**src/rtl/pc_control_unit.sv**
```systemverilog
// rtl/pc_control_unit.sv - program counter and FETCH/DECODE/EXECUTE sequencer for the 8-bit accumulator CPU
//
// Ports:
//   clk, rst_n        clock, asynchronous active-low reset
//   run               lets the sequencer leave IDLE
//   ins_val           instruction word read from instruction memory at prog_count
//   acc_zero          accumulator-is-zero flag, used by conditional jumps in EXECUTE
//   reg_rdata         register-file read data; low bits are the register jump target
//   prog_count        instruction memory address
//   reg_addr, imm     operand field of the instruction register
//   alu_op, acc_src   datapath selects, meaningful while acc_we is high
//   acc_we, reg_we    one-cycle write strobes issued in EXECUTE
//   halted            machine stopped on HALT
//   state             00 IDLE, 01 FETCH, 10 DECODE, 11 EXECUTE or HALT
module pc_control_unit #(
    parameter int word_size  = 8,
    parameter int index_size = 4
) (
    input  logic                  clk,
    input  logic                  rst_n,
    input  logic                  run,
    input  logic [word_size-1:0]  ins_val,
    input  logic                  acc_zero,
    input  logic [word_size-1:0]  reg_rdata,
    output logic [index_size-1:0] prog_count,
    output logic [index_size-1:0] reg_addr,
    output logic [index_size-1:0] imm,
    output logic [1:0]            alu_op,
    output logic                  acc_we,
    output logic [1:0]            acc_src,
    output logic                  reg_we,
    output logic                  halted,
    output logic [1:0]            state
);

    typedef enum logic [2:0] {
        S_IDLE    = 3'd0,
        S_FETCH   = 3'd1,
        S_DECODE  = 3'd2,
        S_EXECUTE = 3'd3,
        S_HALT    = 3'd4
    } state_t;

    localparam logic [index_size-1:0] PC_ONE = index_size'(1);

    localparam logic [3:0] OP_ADD    = 4'b0001;
    localparam logic [3:0] OP_SUB    = 4'b0010;
    localparam logic [3:0] OP_NOR    = 4'b0011;
    localparam logic [3:0] OP_LDREG  = 4'b0100;
    localparam logic [3:0] OP_STREG  = 4'b0101;
    localparam logic [3:0] OP_JZREG  = 4'b0110;
    localparam logic [3:0] OP_JZIMM  = 4'b0111;
    localparam logic [3:0] OP_SHL    = 4'b1011;
    localparam logic [3:0] OP_SHR    = 4'b1100;
    localparam logic [3:0] OP_LDIMM  = 4'b1101;
    localparam logic [3:0] OP_HALT   = 4'b1111;

    state_t                  state_q, state_d;
    logic [index_size-1:0]   pc_q, pc_d;
    logic [word_size-1:0]    ir_q, ir_d;

    logic [3:0]              opcode;
    logic [index_size-1:0]   operand;

    // Only the low bits of reg_rdata form a jump target.
    logic                    unused_rdata_hi;
    assign unused_rdata_hi = ^reg_rdata[word_size-1:index_size];

    assign opcode  = ir_q[word_size-1 -: 4];
    assign operand = ir_q[index_size-1:0];

    always_ff @(posedge clk or negedge rst_n) begin
        if (!rst_n) begin
            state_q <= S_IDLE;
            pc_q    <= '0;
            ir_q    <= '0;
        end else begin
            state_q <= state_d;
            pc_q    <= pc_d;
            ir_q    <= ir_d;
        end
    end

    // Next state and PC; reads inputs only to form registered values.
    always_comb begin
        state_d = state_q;
        pc_d    = pc_q;
        ir_d    = ir_q;
        unique case (state_q)
            S_IDLE: begin
                if (run) state_d = S_FETCH;
            end
            S_FETCH: begin
                ir_d    = ins_val;
                state_d = S_DECODE;
            end
            S_DECODE: begin
                state_d = S_EXECUTE;
            end
            S_EXECUTE: begin
                state_d = S_FETCH;
                pc_d    = pc_q + PC_ONE;
                unique case (opcode)
                    OP_JZREG: if (acc_zero) pc_d = reg_rdata[index_size-1:0];
                    OP_JZIMM: if (acc_zero) pc_d = operand;
                    OP_HALT: begin
                        state_d = S_HALT;
                        pc_d    = pc_q;
                    end
                    default: ;
                endcase
            end
            S_HALT: ;
            default: state_d = S_IDLE;
        endcase
    end

    // Strobes are a function of state and IR only, so no input reaches an output.
    always_comb begin
        acc_we  = 1'b0;
        reg_we  = 1'b0;
        alu_op  = 2'b00;
        acc_src = 2'b00;
        if (state_q == S_EXECUTE) begin
            unique case (opcode)
                OP_ADD:   begin alu_op = 2'b00; acc_we = 1'b1; end
                OP_SUB:   begin alu_op = 2'b01; acc_we = 1'b1; end
                OP_NOR:   begin alu_op = 2'b10; acc_we = 1'b1; end
                OP_LDREG: begin alu_op = 2'b11; acc_we = 1'b1; end
                OP_STREG: reg_we = 1'b1;
                OP_SHL:   begin acc_src = 2'b10; acc_we = 1'b1; end
                OP_SHR:   begin acc_src = 2'b11; acc_we = 1'b1; end
                OP_LDIMM: begin acc_src = 2'b01; acc_we = 1'b1; end
                default: ;
            endcase
        end
    end

    always_comb begin
        unique case (state_q)
            S_IDLE:   state = 2'b00;
            S_FETCH:  state = 2'b01;
            S_DECODE: state = 2'b10;
            default:  state = 2'b11;
        endcase
    end

    assign halted     = (state_q == S_HALT);
    assign prog_count = pc_q;
    assign reg_addr   = operand;
    assign imm        = operand;

endmodule

```
**config.mk**
```make
export PLATFORM = ihp-sg13g2
export DESIGN_NAME = pc_control_unit
export DESIGN_NICKNAME = d
export VERILOG_FILES = /design/src/rtl/pc_control_unit.sv
export SDC_FILE = /design/constraint.sdc
export NUM_CORES = 1
export LEC_CHECK = 0
export CELL_PAD_IN_SITES_DETAIL_PLACEMENT = 1
export CELL_PAD_IN_SITES_GLOBAL_PLACEMENT = 1
export CORE_AREA = 25 25 88 91
export CTS_BUF_LIST = sg13g2_buf_16
export DETAILED_ROUTE_END_ITERATION = 8
export DIE_AREA = 0 0 113 116
export DONT_BUFFER_PORTS = 1
export MAX_ROUTING_LAYER = Metal4
export PLACE_DENSITY_LB_ADDON = 0.05
export SLEW_MARGIN = 25
export SYNTH_ARGS = -nofsm -noshare
export SYNTH_HDL_FRONTEND = slang
export SYNTH_SLANG_ARGS = --single-unit
```
**constraint.sdc**
```tcl
create_clock -name clk -period 2.93 [get_ports clk]
set_input_delay 0.293 -clock clk [delete_from_list [all_inputs] [get_ports clk]]
set_output_delay 0.293 -clock clk [all_outputs]
set_load 0.02 [all_outputs]
```
==> flow_metrics.py, run 1 <==
metrics = {
    "clock_network": {
        "cts_buffer_depth": 2,
        "holdBufCountCts": 0,
        "cts_max_level": 2,
        "cts_resized": 0,
        "path_clk_slew_ns": 0.02,
        "clkSinkCount": 15,
        "insertion_delay_ns": 0.13,
        "cts-root-buf": "buf_16",
        "cts_setup_buffers": 0,
        "cts_tree": "done",
        "cts_made_buffers": 5,
    },
    "routing": {
        "wl_metal4_um": 18,
        "ant_nets": 0,
        "drtIter0Drc": 13,
        "wl_metal3_um": 1586,
        "wl_per_cell_um": 34.00,
        "highest_layer": "Metal4",
        "drt-metal2-wl_um": 1659,
        "vias": 605,
        "wirelength_um": 3264,
        "drt_first_pass_iters": 4,
        "viasPerCell": 6.302,
        "drc": 0,
    },
    "timing": {
        "setup_tns_ns": 0,
        "fin_skew_ns": 0.0005962,
        "drv_fanout": 0,
        "relSlewSlack_pct": 81.46,
        "hold_viol": 0,
        "max_freq_mhz": 718.4,
        "fin_crit_ns": 1.392,
        "fin_crit_sh_pct": 47.51,
        "setup_viol": 0,
        "rsz0062_at_grt": "false",
        "worst_pin_slew_ns": 0.4648,
        "slew_viol_final": 0,
        "fin_ws_ns": 1.538,
    },
    "power": {
        "seqPwrFrac_pct": 44.6,
        "p_comb_share_pct": 28.4,
        "clkPwrFrac_pct": 27.0,
        "p_leak_nw": 143.3,
        "p_int_w": 0.0008313,
        "swShare_pct": 30.43,
        "ir_worst_vdd_mv": 3.205,
        "powerDensity_nw_per_um2": 674.8,
        "p_sw_w": 0.0003636,
        "p_total_w": 0.001195,
    },
    "global_routing": {
        "grt_pass1_vias": 648,
        "grtUsageTotal_pct": 5.054,
        "grt_pass1_wl_um": 4917,
        "grt_overflow": 0,
        "grt_max_degree": 16,
        "antenna_found_initial": 0,
    },
    "cells_and_area": {
        "fillers": 266,
        "register_area_um2": 734.8,
        "fin_util_pct": 44.16,
        "nNetsFinal": 117,
        "final_cells": 96,
        "diodes": 0,
        "area_growth_pct": 3.609,
        "multiInputGateArea_um2": 734.8,
        "final_layout_size_suffix_gt1_share_pct": 8.333,
    },
    "logic_synthesis": {
        "synth.area.top_cells": "dfrbpq_1 (43%), mux2_1 (13%), buf_8 (4.1%)",
        "ys_ff_latch": 15,
        "synthTopCellsByCount": "dfrbpq_1 (15), mux2_1 (12), buf_1 (8), inv_1 (6), o21ai_1 (6)",
        "yosys_warnings": 1,
        "synth_compound_area_share_pct": 8.378,
        "ys_types": 28,
        "synth_comb_area_leader": "simple AND/OR/NAND/NOR gates",
        "synth_top_area_cell": "dfrbpq_1",
        "synth_area_um2": 1709,
        "yosys.area_share.simple_pct": 20.17,
        "syn_avg_cell_area_um2": 17.09,
        "synth_top_area_share_pct": 43.00,
        "synthXorXnorAreaFrac_pct": 1.699,
        "yosys_most_used_dff": "dfrbpq_1",
        "syn_inst": 100,
        "synthesis.nets": 120,
        "yosysMostFrequentCell": "dfrbpq_1",
        "synthMuxAreaShare_pct": 12.74,
        "ys_seq_area_share_pct": 43.00,
    },
    "worst_setup_path": {
        "cp.required_ns": 2.64,
        "start_kind": "flop",
        "worstSetupEndpointType": "output pin",
        "crit_family": "simple AND/OR/NAND/NOR gates",
        "crit_fanout": 7,
        "critPathBufInv": 0,
        "critPathSlowestCell": "nor4_1",
        "slowest_delay_ns": 0.46,
        "path_cells": "nand3b_1 -> nor4_1",
        "worstSetupPathType": "flop to output pin",
        "cp.arrival_ns": 1.10,
    },
    "floorplanning": {
        "initial_core_util_pct": 42.62,
        "io_pins": 41,
        "rows": 17,
        "n_tap_cell": 0,
        "dieWidth_um": 113,
        "core_area_um2": 4010,
        "die_h_um": 116,
        "dieArea_um2": 13110,
    },
    "place": {
        "port-buffer-count": 0,
        "gp_congestion": 0.6491,
        "dp_hpwl_um": 2666,
        "place_inst": 90,
        "place_ws_ns": 1.676,
    },
    "outcome": {
        "outcome": "finished, final reports clean",
    },
    "hold_path": {
        "hp-class": "primary input to asynchronous set/reset pin",
    },
    "job": {
        "maxCapViolCount": 0,
    },
}
-- path summary, 6_finish.rpt --
path,start,endpoint,slack [ns],cells after the start
setup / recovery,state_q[1],alu_op[0],1.54,2
hold / removal,rst_n,prog_count[1],0.26,0
setup reg to reg,ir_q[5],prog_count[2],1.81,6
hold reg to reg,state_q[2],state_q[0],0.29,1
max in group asynchronous,rst_n,state_q[2],2.65,0
min in group clk,ins_val[5],ir_q[5],0.29,1
-- power groups by stage --
stage	Combinational, W	Sequential, W	Clock, W
floorplan	0.000409	0.000482	0
global placement	0.000337	0.000540	0
detailed placement	0.000345	0.000540	0
CTS	0.000346	0.000539	0.000327
global route	0.000381	0.000551	0.000335
finish	0.000340	0.000533	0.000322
-- final cells by class --
type,instances,area share (%)
clock buffers,5,12.81
clock inverters,1,0.3074
inverters,6,1.844
multi-input cells,64,41.50
flip-flops and latches,15,41.50
repair buffers,5,2.049
-- registers in the layout, indices dropped and copies added, names as in the netlist --
signal / cells
prog_count: 4
state_q: 3
ir_q: 8
-- metal layers --
layer / track usage (%) / vias to the layer above
Metal1: - / 342
Metal5: - / -
Metal4: 0 / 0
Metal3: 6.159 / 2
Metal2: 8.720 / 261
-- cells in the final DEF, fill, tap and decap left out, types with 3 or more instances in the layout --
cell	netlist	final
dfrbpq_1	15	15
mux2_1	12	12
inv_1	6	7
o21ai_1	6	6
nand2b_1	5	5
buf_16	1	5
buf_1	8	5
nor2_1	4	4
a22oi_1	4	4
nand3_1	4	4
nand2_1	3	3
nor3_1	3	3
or2_1	3	3
-- per-stage QoR --
stage          hold slack, ns  cell area, um2
2_1_floorplan          0.2589            1709
4_1_cts                0.2576            1771
6_report               0.2593            1771
3_3_place_gp           0.2932            1539
3_5_place_dp           0.2891            1539
5_1_grt                0.2570            1771
-- worst register-to-register path, stage delays in order, from the launching register on --
cell and delay, ns:
dfrbpq_1 0.20, buf_1 0.18, nand4_1 0.19, nor2b_2 0.15
buf_1 0.13, o21ai_1 0.06, a22oi_1 0.08
-- cells by family after synthesis --
family	after synthesis
xor+xnor	2
flops	15
mux	12
buf+inv	21
compound gates	14
simple gates	36
Note: power is estimated with default switching activity, not from simulation.
==> run 2, diff against run 1 <==
==> constraint.sdc (replaced) <==
create_clock -name clk -period 1.3 [get_ports clk]
set_input_delay 0.13 -clock clk [delete_from_list [all_inputs] [get_ports clk]]
set_output_delay 0.13 -clock clk [all_outputs]
set_load 0.02 [all_outputs]
==> flow_metrics.py, run 2 (same netlist as run 1, synthesis figures left out) <==
metrics = {
    "worst_setup_path": {
        "start_kind": "flop",
        "worst_path_most_repeated_cell": "buf_1",
        "worstSetupEndpointType": "output pin",
        "crit_family": "simple AND/OR/NAND/NOR gates",
        "cp.required_ns": 1.17,
        "crit_fanout": 7,
        "path_cells": "nand3b_1 -> buf_1 -> nor4_1 -> buf_1",
        "critPathSlowestCell": "dfrbpq_1",
        "cp.arrival_ns": 0.99,
        "slowest_delay_ns": 0.25,
        "worstSetupPathType": "flop to output pin",
        "critPathBufInv": 2,
    },
    "global_routing": {
        "grt_overflow": 0,
        "grt_pass1_wl_um": 5040,
        "grt_max_degree": 16,
        "grtUsageTotal_pct": 5.216,
        "grt_pass1_vias": 681,
        "antenna_found_initial": 0,
    },
    "hold_path": {
        "hp-class": "primary input to asynchronous set/reset pin",
    },
    "cells_and_area": {
        "final_layout_size_suffix_gt1_share_pct": 7.921,
        "layout_commonest_cell": "dfrbpq_1",
        "nNetsFinal": 122,
        "fillers": 276,
        "top_register": "ir_q",
        "register_area_um2": 734.8,
        "multiInputGateArea_um2": 734.8,
        "final_cell_mix": "dfrbpq_1 (15), mux2_1 (12), buf_1 (10)",
        "area_growth_pct": 5.732,
        "diodes": 0,
        "largest_register_ff_count": 8,
    },
    "timing": {
        "slew_viol_final": 0,
        "fin_crit_sh_pct": 86.20,
        "setup_tns_ns": 0,
        "drv_fanout": 0,
        "relSlewSlack_pct": 85.36,
        "rsz0062_at_grt": "false",
        "fin_skew_ns": 0.0008011,
        "hold_viol": 0,
        "max_freq_mhz": 892.4,
        "worst_pin_slew_ns": 0.3671,
        "fin_crit_ns": 1.121,
        "setup_viol": 0,
    },
    "floorplanning": {
        "dieWidth_um": 113,
        "dieArea_um2": 13110,
        "n_tap_cell": 0,
        "rows": 17,
        "die_h_um": 116,
        "io_pins": 41,
        "core_area_um2": 4010,
        "initial_core_util_pct": 42.62,
    },
    "routing": {
        "ant_nets": 0,
        "drc": 0,
        "vias": 653,
        "viasPerCell": 6.465,
        "drt_first_pass_iters": 4,
        "wl_per_cell_um": 33.22,
        "wirelength_um": 3355,
        "drtIter0Drc": 17,
    },
    "power": {
        "p_leak_nw": 139.5,
        "p_total_w": 0.002710,
        "powerDensity_nw_per_um2": 1500,
        "ir_worst_vdd_mv": 6.406,
    },
    "clock_network": {
        "holdBufCountCts": 0,
        "cts_max_level": 2,
        "path_clk_slew_ns": 0.02,
        "cts_buffer_depth": 2,
        "cts_made_buffers": 5,
        "cts_resized": 0,
        "insertion_delay_ns": 0.13,
        "cts_tree": "done",
        "cts_setup_buffers": 0,
        "clkSinkCount": 15,
        "cts-root-buf": "buf_16",
    },
    "job": {
        "maxCapViolCount": 0,
    },
    "outcome": {
        "outcome": "finished, final reports clean",
    },
    "place": {
        "gp_congestion": 0.6472,
        "dp_hpwl_um": 2735,
        "port-buffer-count": 0,
    },
}
-- run 2: cell types whose count changed in the layout (fill, tap and decap cells not counted), sizes merged --
| cell | before | now |
|---|---|---|
| buf | 10 | 15 |
-- run 2: per-stage QoR --
step | area, um2 | utilization (%) | worst slack [ns] | instances | hold slack, ns
6_report | 1807 | 45.07 | 0.1794 | 101 | 0.09535
5_1_grt | 1807 | 45.07 | 0.06313 | 101 | 0.09211
4_1_cts | 1807 | 45.07 | 0.1426 | 101 | 0.09422
3_5_place_dp | 1575 | 39.28 | 0.2358 | 95 | 0.2347
3_3_place_gp | 1575 | 39.28 | 0.2549 | 95 | 0.2353
2_1_floorplan | 1709 | - | 0.3640 | 100 | 0.2270
-- run 2: final timing paths --
kind / from / to / slack (ns) / depth (start not counted)
max in group asynchronous: rst_n / state_q[0] / 1.18 / 0
min in group clk: ins_val[5] / ir_q[5] / 0.13 / 1
min reg2reg: state_q[2] / state_q[0] / 0.30 / 1
min: rst_n / prog_count[0] / 0.1 / 0
max reg2reg: ir_q[6] / prog_count[2] / 0.24 / 4
max: state_q[1] / alu_op[0] / 0.18 / 4
-- run 2: where the power goes --
group,internal (W),switching [W],total [W]
Combinational,0.000380,0.000376,0.000756
Clock,0.000560,0.000169,0.000729
Sequential,0.000942,0.000282,0.00122
-- run 2: per-layer routing --
layer | vias up | global-route usage (%) | wire length (um)
Metal1 | 354 | - | -
Metal2 | 295 | 8.896 | 1671
Metal3 | 4 | 6.439 | 1668
Metal4 | 0 | 0 | 15
Metal5 | - | - | 0
-- run 2: layout make-up --
| cell class | count | area share (%) |
|---|---|---|
| flip-flops and latches | 15 | 40.66 |
| multi-input cells | 64 | 40.66 |
| clock buffers | 5 | 12.55 |
| repair buffers | 10 | 4.016 |
| inverters | 6 | 1.807 |
| clock inverters | 1 | 0.3012 |
==> run 3, diff against run 2 <==
--- a/config.mk
+++ b/config.mk
@@ -13,7 +13,7 @@
 export DIE_AREA = 0 0 113 116
 export DONT_BUFFER_PORTS = 1
 export MAX_ROUTING_LAYER = Metal4
-export PLACE_DENSITY_LB_ADDON = 0.05
+export PLACE_DENSITY = 0.79
 export SLEW_MARGIN = 25
 export SYNTH_ARGS = -nofsm -noshare
 export SYNTH_HDL_FRONTEND = slang
==> flow_metrics.py, run 3 (same netlist as run 1, synthesis figures left out) <==
metrics = {
    "timing": {
        "hold_slack_ns": 0.09749,
        "hold_viol": 0,
        "setup_tns_ns": 0,
        "rsz0062_at_grt": "false",
        "setup_viol": 0,
        "relSlewSlack_pct": 89.76,
        "fin_crit_ns": 1.156,
        "slew_viol_final": 0,
        "max_freq_mhz": 865.3,
        "fin_crit_sh_pct": 88.90,
        "worst_pin_slew_ns": 0.2568,
        "drv_fanout": 0,
        "fin_skew_ns": 0.001667,
    },
    "power": {
        "p_leak_nw": 138.8,
        "ir_worst_vdd_mv": 7.585,
        "powerDensity_nw_per_um2": 1499,
    },
    "clock_network": {
        "cts-root-buf": "buf_16",
        "cts_tree": "done",
        "clkSinkCount": 15,
        "holdBufCountCts": 0,
        "path_clk_slew_ns": 0.02,
        "cts_made_buffers": 5,
        "insertion_delay_ns": 0.13,
        "cts_max_level": 2,
        "cts_resized": 0,
        "cts_setup_buffers": 0,
        "cts_buffer_depth": 2,
    },
    "cells_and_area": {
        "final_layout_size_suffix_gt1_share_pct": 7.843,
        "diodes": 0,
        "largest_register_ff_count": 8,
        "top_register": "ir_q",
        "final_cell_mix": "dfrbpq_1 (15), mux2_1 (12), buf_1 (11)",
        "area_growth_pct": 6.157,
        "fin_util_pct": 45.25,
        "nNetsFinal": 123,
        "layout_commonest_cell": "dfrbpq_1",
    },
    "global_routing": {
        "top_usage_layer": "Metal2",
        "grtUsageTotal_pct": 5.356,
        "grtUsagemetal3_pct": 5.963,
        "grt_pass1_wl_um": 5256,
        "antenna_found_initial": 0,
        "grt_pass1_vias": 717,
        "grtUsagemetal4_pct": 0,
        "use_metal2_pct": 9.951,
        "grt_max_degree": 16,
        "grt_overflow": 0,
    },
    "floorplanning": {
        "initial_core_util_pct": 42.62,
        "dieWidth_um": 113,
        "core_area_um2": 4010,
        "io_pins": 41,
        "n_tap_cell": 0,
        "rows": 17,
        "die_h_um": 116,
        "dieArea_um2": 13110,
    },
    "place": {
        "dp_hpwl_um": 2757,
        "port-buffer-count": 0,
        "gp_congestion": 0.6139,
    },
    "worst_setup_path": {
        "slowest_delay_ns": 0.28,
        "worstSetupPathType": "flop to output pin",
        "cp.required_ns": 1.17,
        "start_kind": "flop",
        "worstSetupEndpointType": "output pin",
        "cp.arrival_ns": 1.03,
        "critPathSlowestCell": "nand3b_1",
        "crit_fanout": 7,
        "path_cells": "nand3b_1 -> nor4_1 -> buf_1",
    },
    "routing": {
        "drtIter0Drc": 47,
        "viasPerCell": 6.490,
        "vias": 662,
        "ant_nets": 0,
        "wirelength_um": 3416,
        "wl_per_cell_um": 33.49,
        "drc": 0,
        "drt_first_pass_iters": 4,
    },
    "outcome": {
        "outcome": "finished, final reports clean",
    },
    "job": {
        "maxCapViolCount": 0,
    },
    "hold_path": {
        "hp-class": "primary input to asynchronous set/reset pin",
    },
}
-- run 3: cell count changes in the layout (fill, tap and decap cells not counted), sizes merged --
cell / delta
buf: +1
-- run 3: final cells by class --
class                   count  area [um2]
multi-input cells          64       734.8
clock buffers               5       226.8
fillers                   270        2195
flip-flops and latches     15       734.8
clock inverters             1       5.443
repair buffers             11       79.83
inverters                   6       32.66
-- run 3: power by group --
part           internal (W)  switching, W
registers          0.000942      0.000289
clock network      0.000560      0.000166
logic              0.000381      0.000382
total               0.00188      0.000837
-- run 3: path summary, 6_finish.rpt --
check | start | endpoint | slack, ns | depth (start not counted)
min | rst_n | state_q[2] | 0.1 | 0
max in group asynchronous | rst_n | prog_count[2] | 1.18 | 0
max | state_q[1] | reg_we | 0.14 | 3
min reg2reg | state_q[2] | state_q[1] | 0.30 | 1
min in group clk | ins_val[0] | ir_q[0] | 0.13 | 1
max reg2reg | state_q[1] | prog_count[2] | 0.23 | 4
-- run 3: per-layer routing --
metal	wire length, um	part of all wire [%]
Metal3	1423	42
Metal2	1934	57
Metal4	58	1.7
Metal5	0	0
-- run 3: stage by stage --
| stage | instances | setup WS [ns] | total power [W] | cell area, um2 |
|---|---|---|---|---|
| after CTS | 102 | 0.1410 | 0.002756 | 1814 |
| after global placement | 96 | 0.2768 | 0.001963 | 1582 |
| after detailed placement | 96 | 0.2509 | 0.002010 | 1582 |
| after floorplan | 100 | 0.3640 | 0.002009 | 1709 |
| final | 102 | 0.1443 | 0.002720 | 1814 |
| after global routing | 102 | 0.07509 | 0.002893 | 1814 |
-- run 3: worst max-delay path, delay by kind of cell (launching register included) --
family | cells | cell delay [ns]
buffers and inverters | 1 | 0.17
and+or+nand+nor | 2 | 0.48
DFF | 1 | 0.25
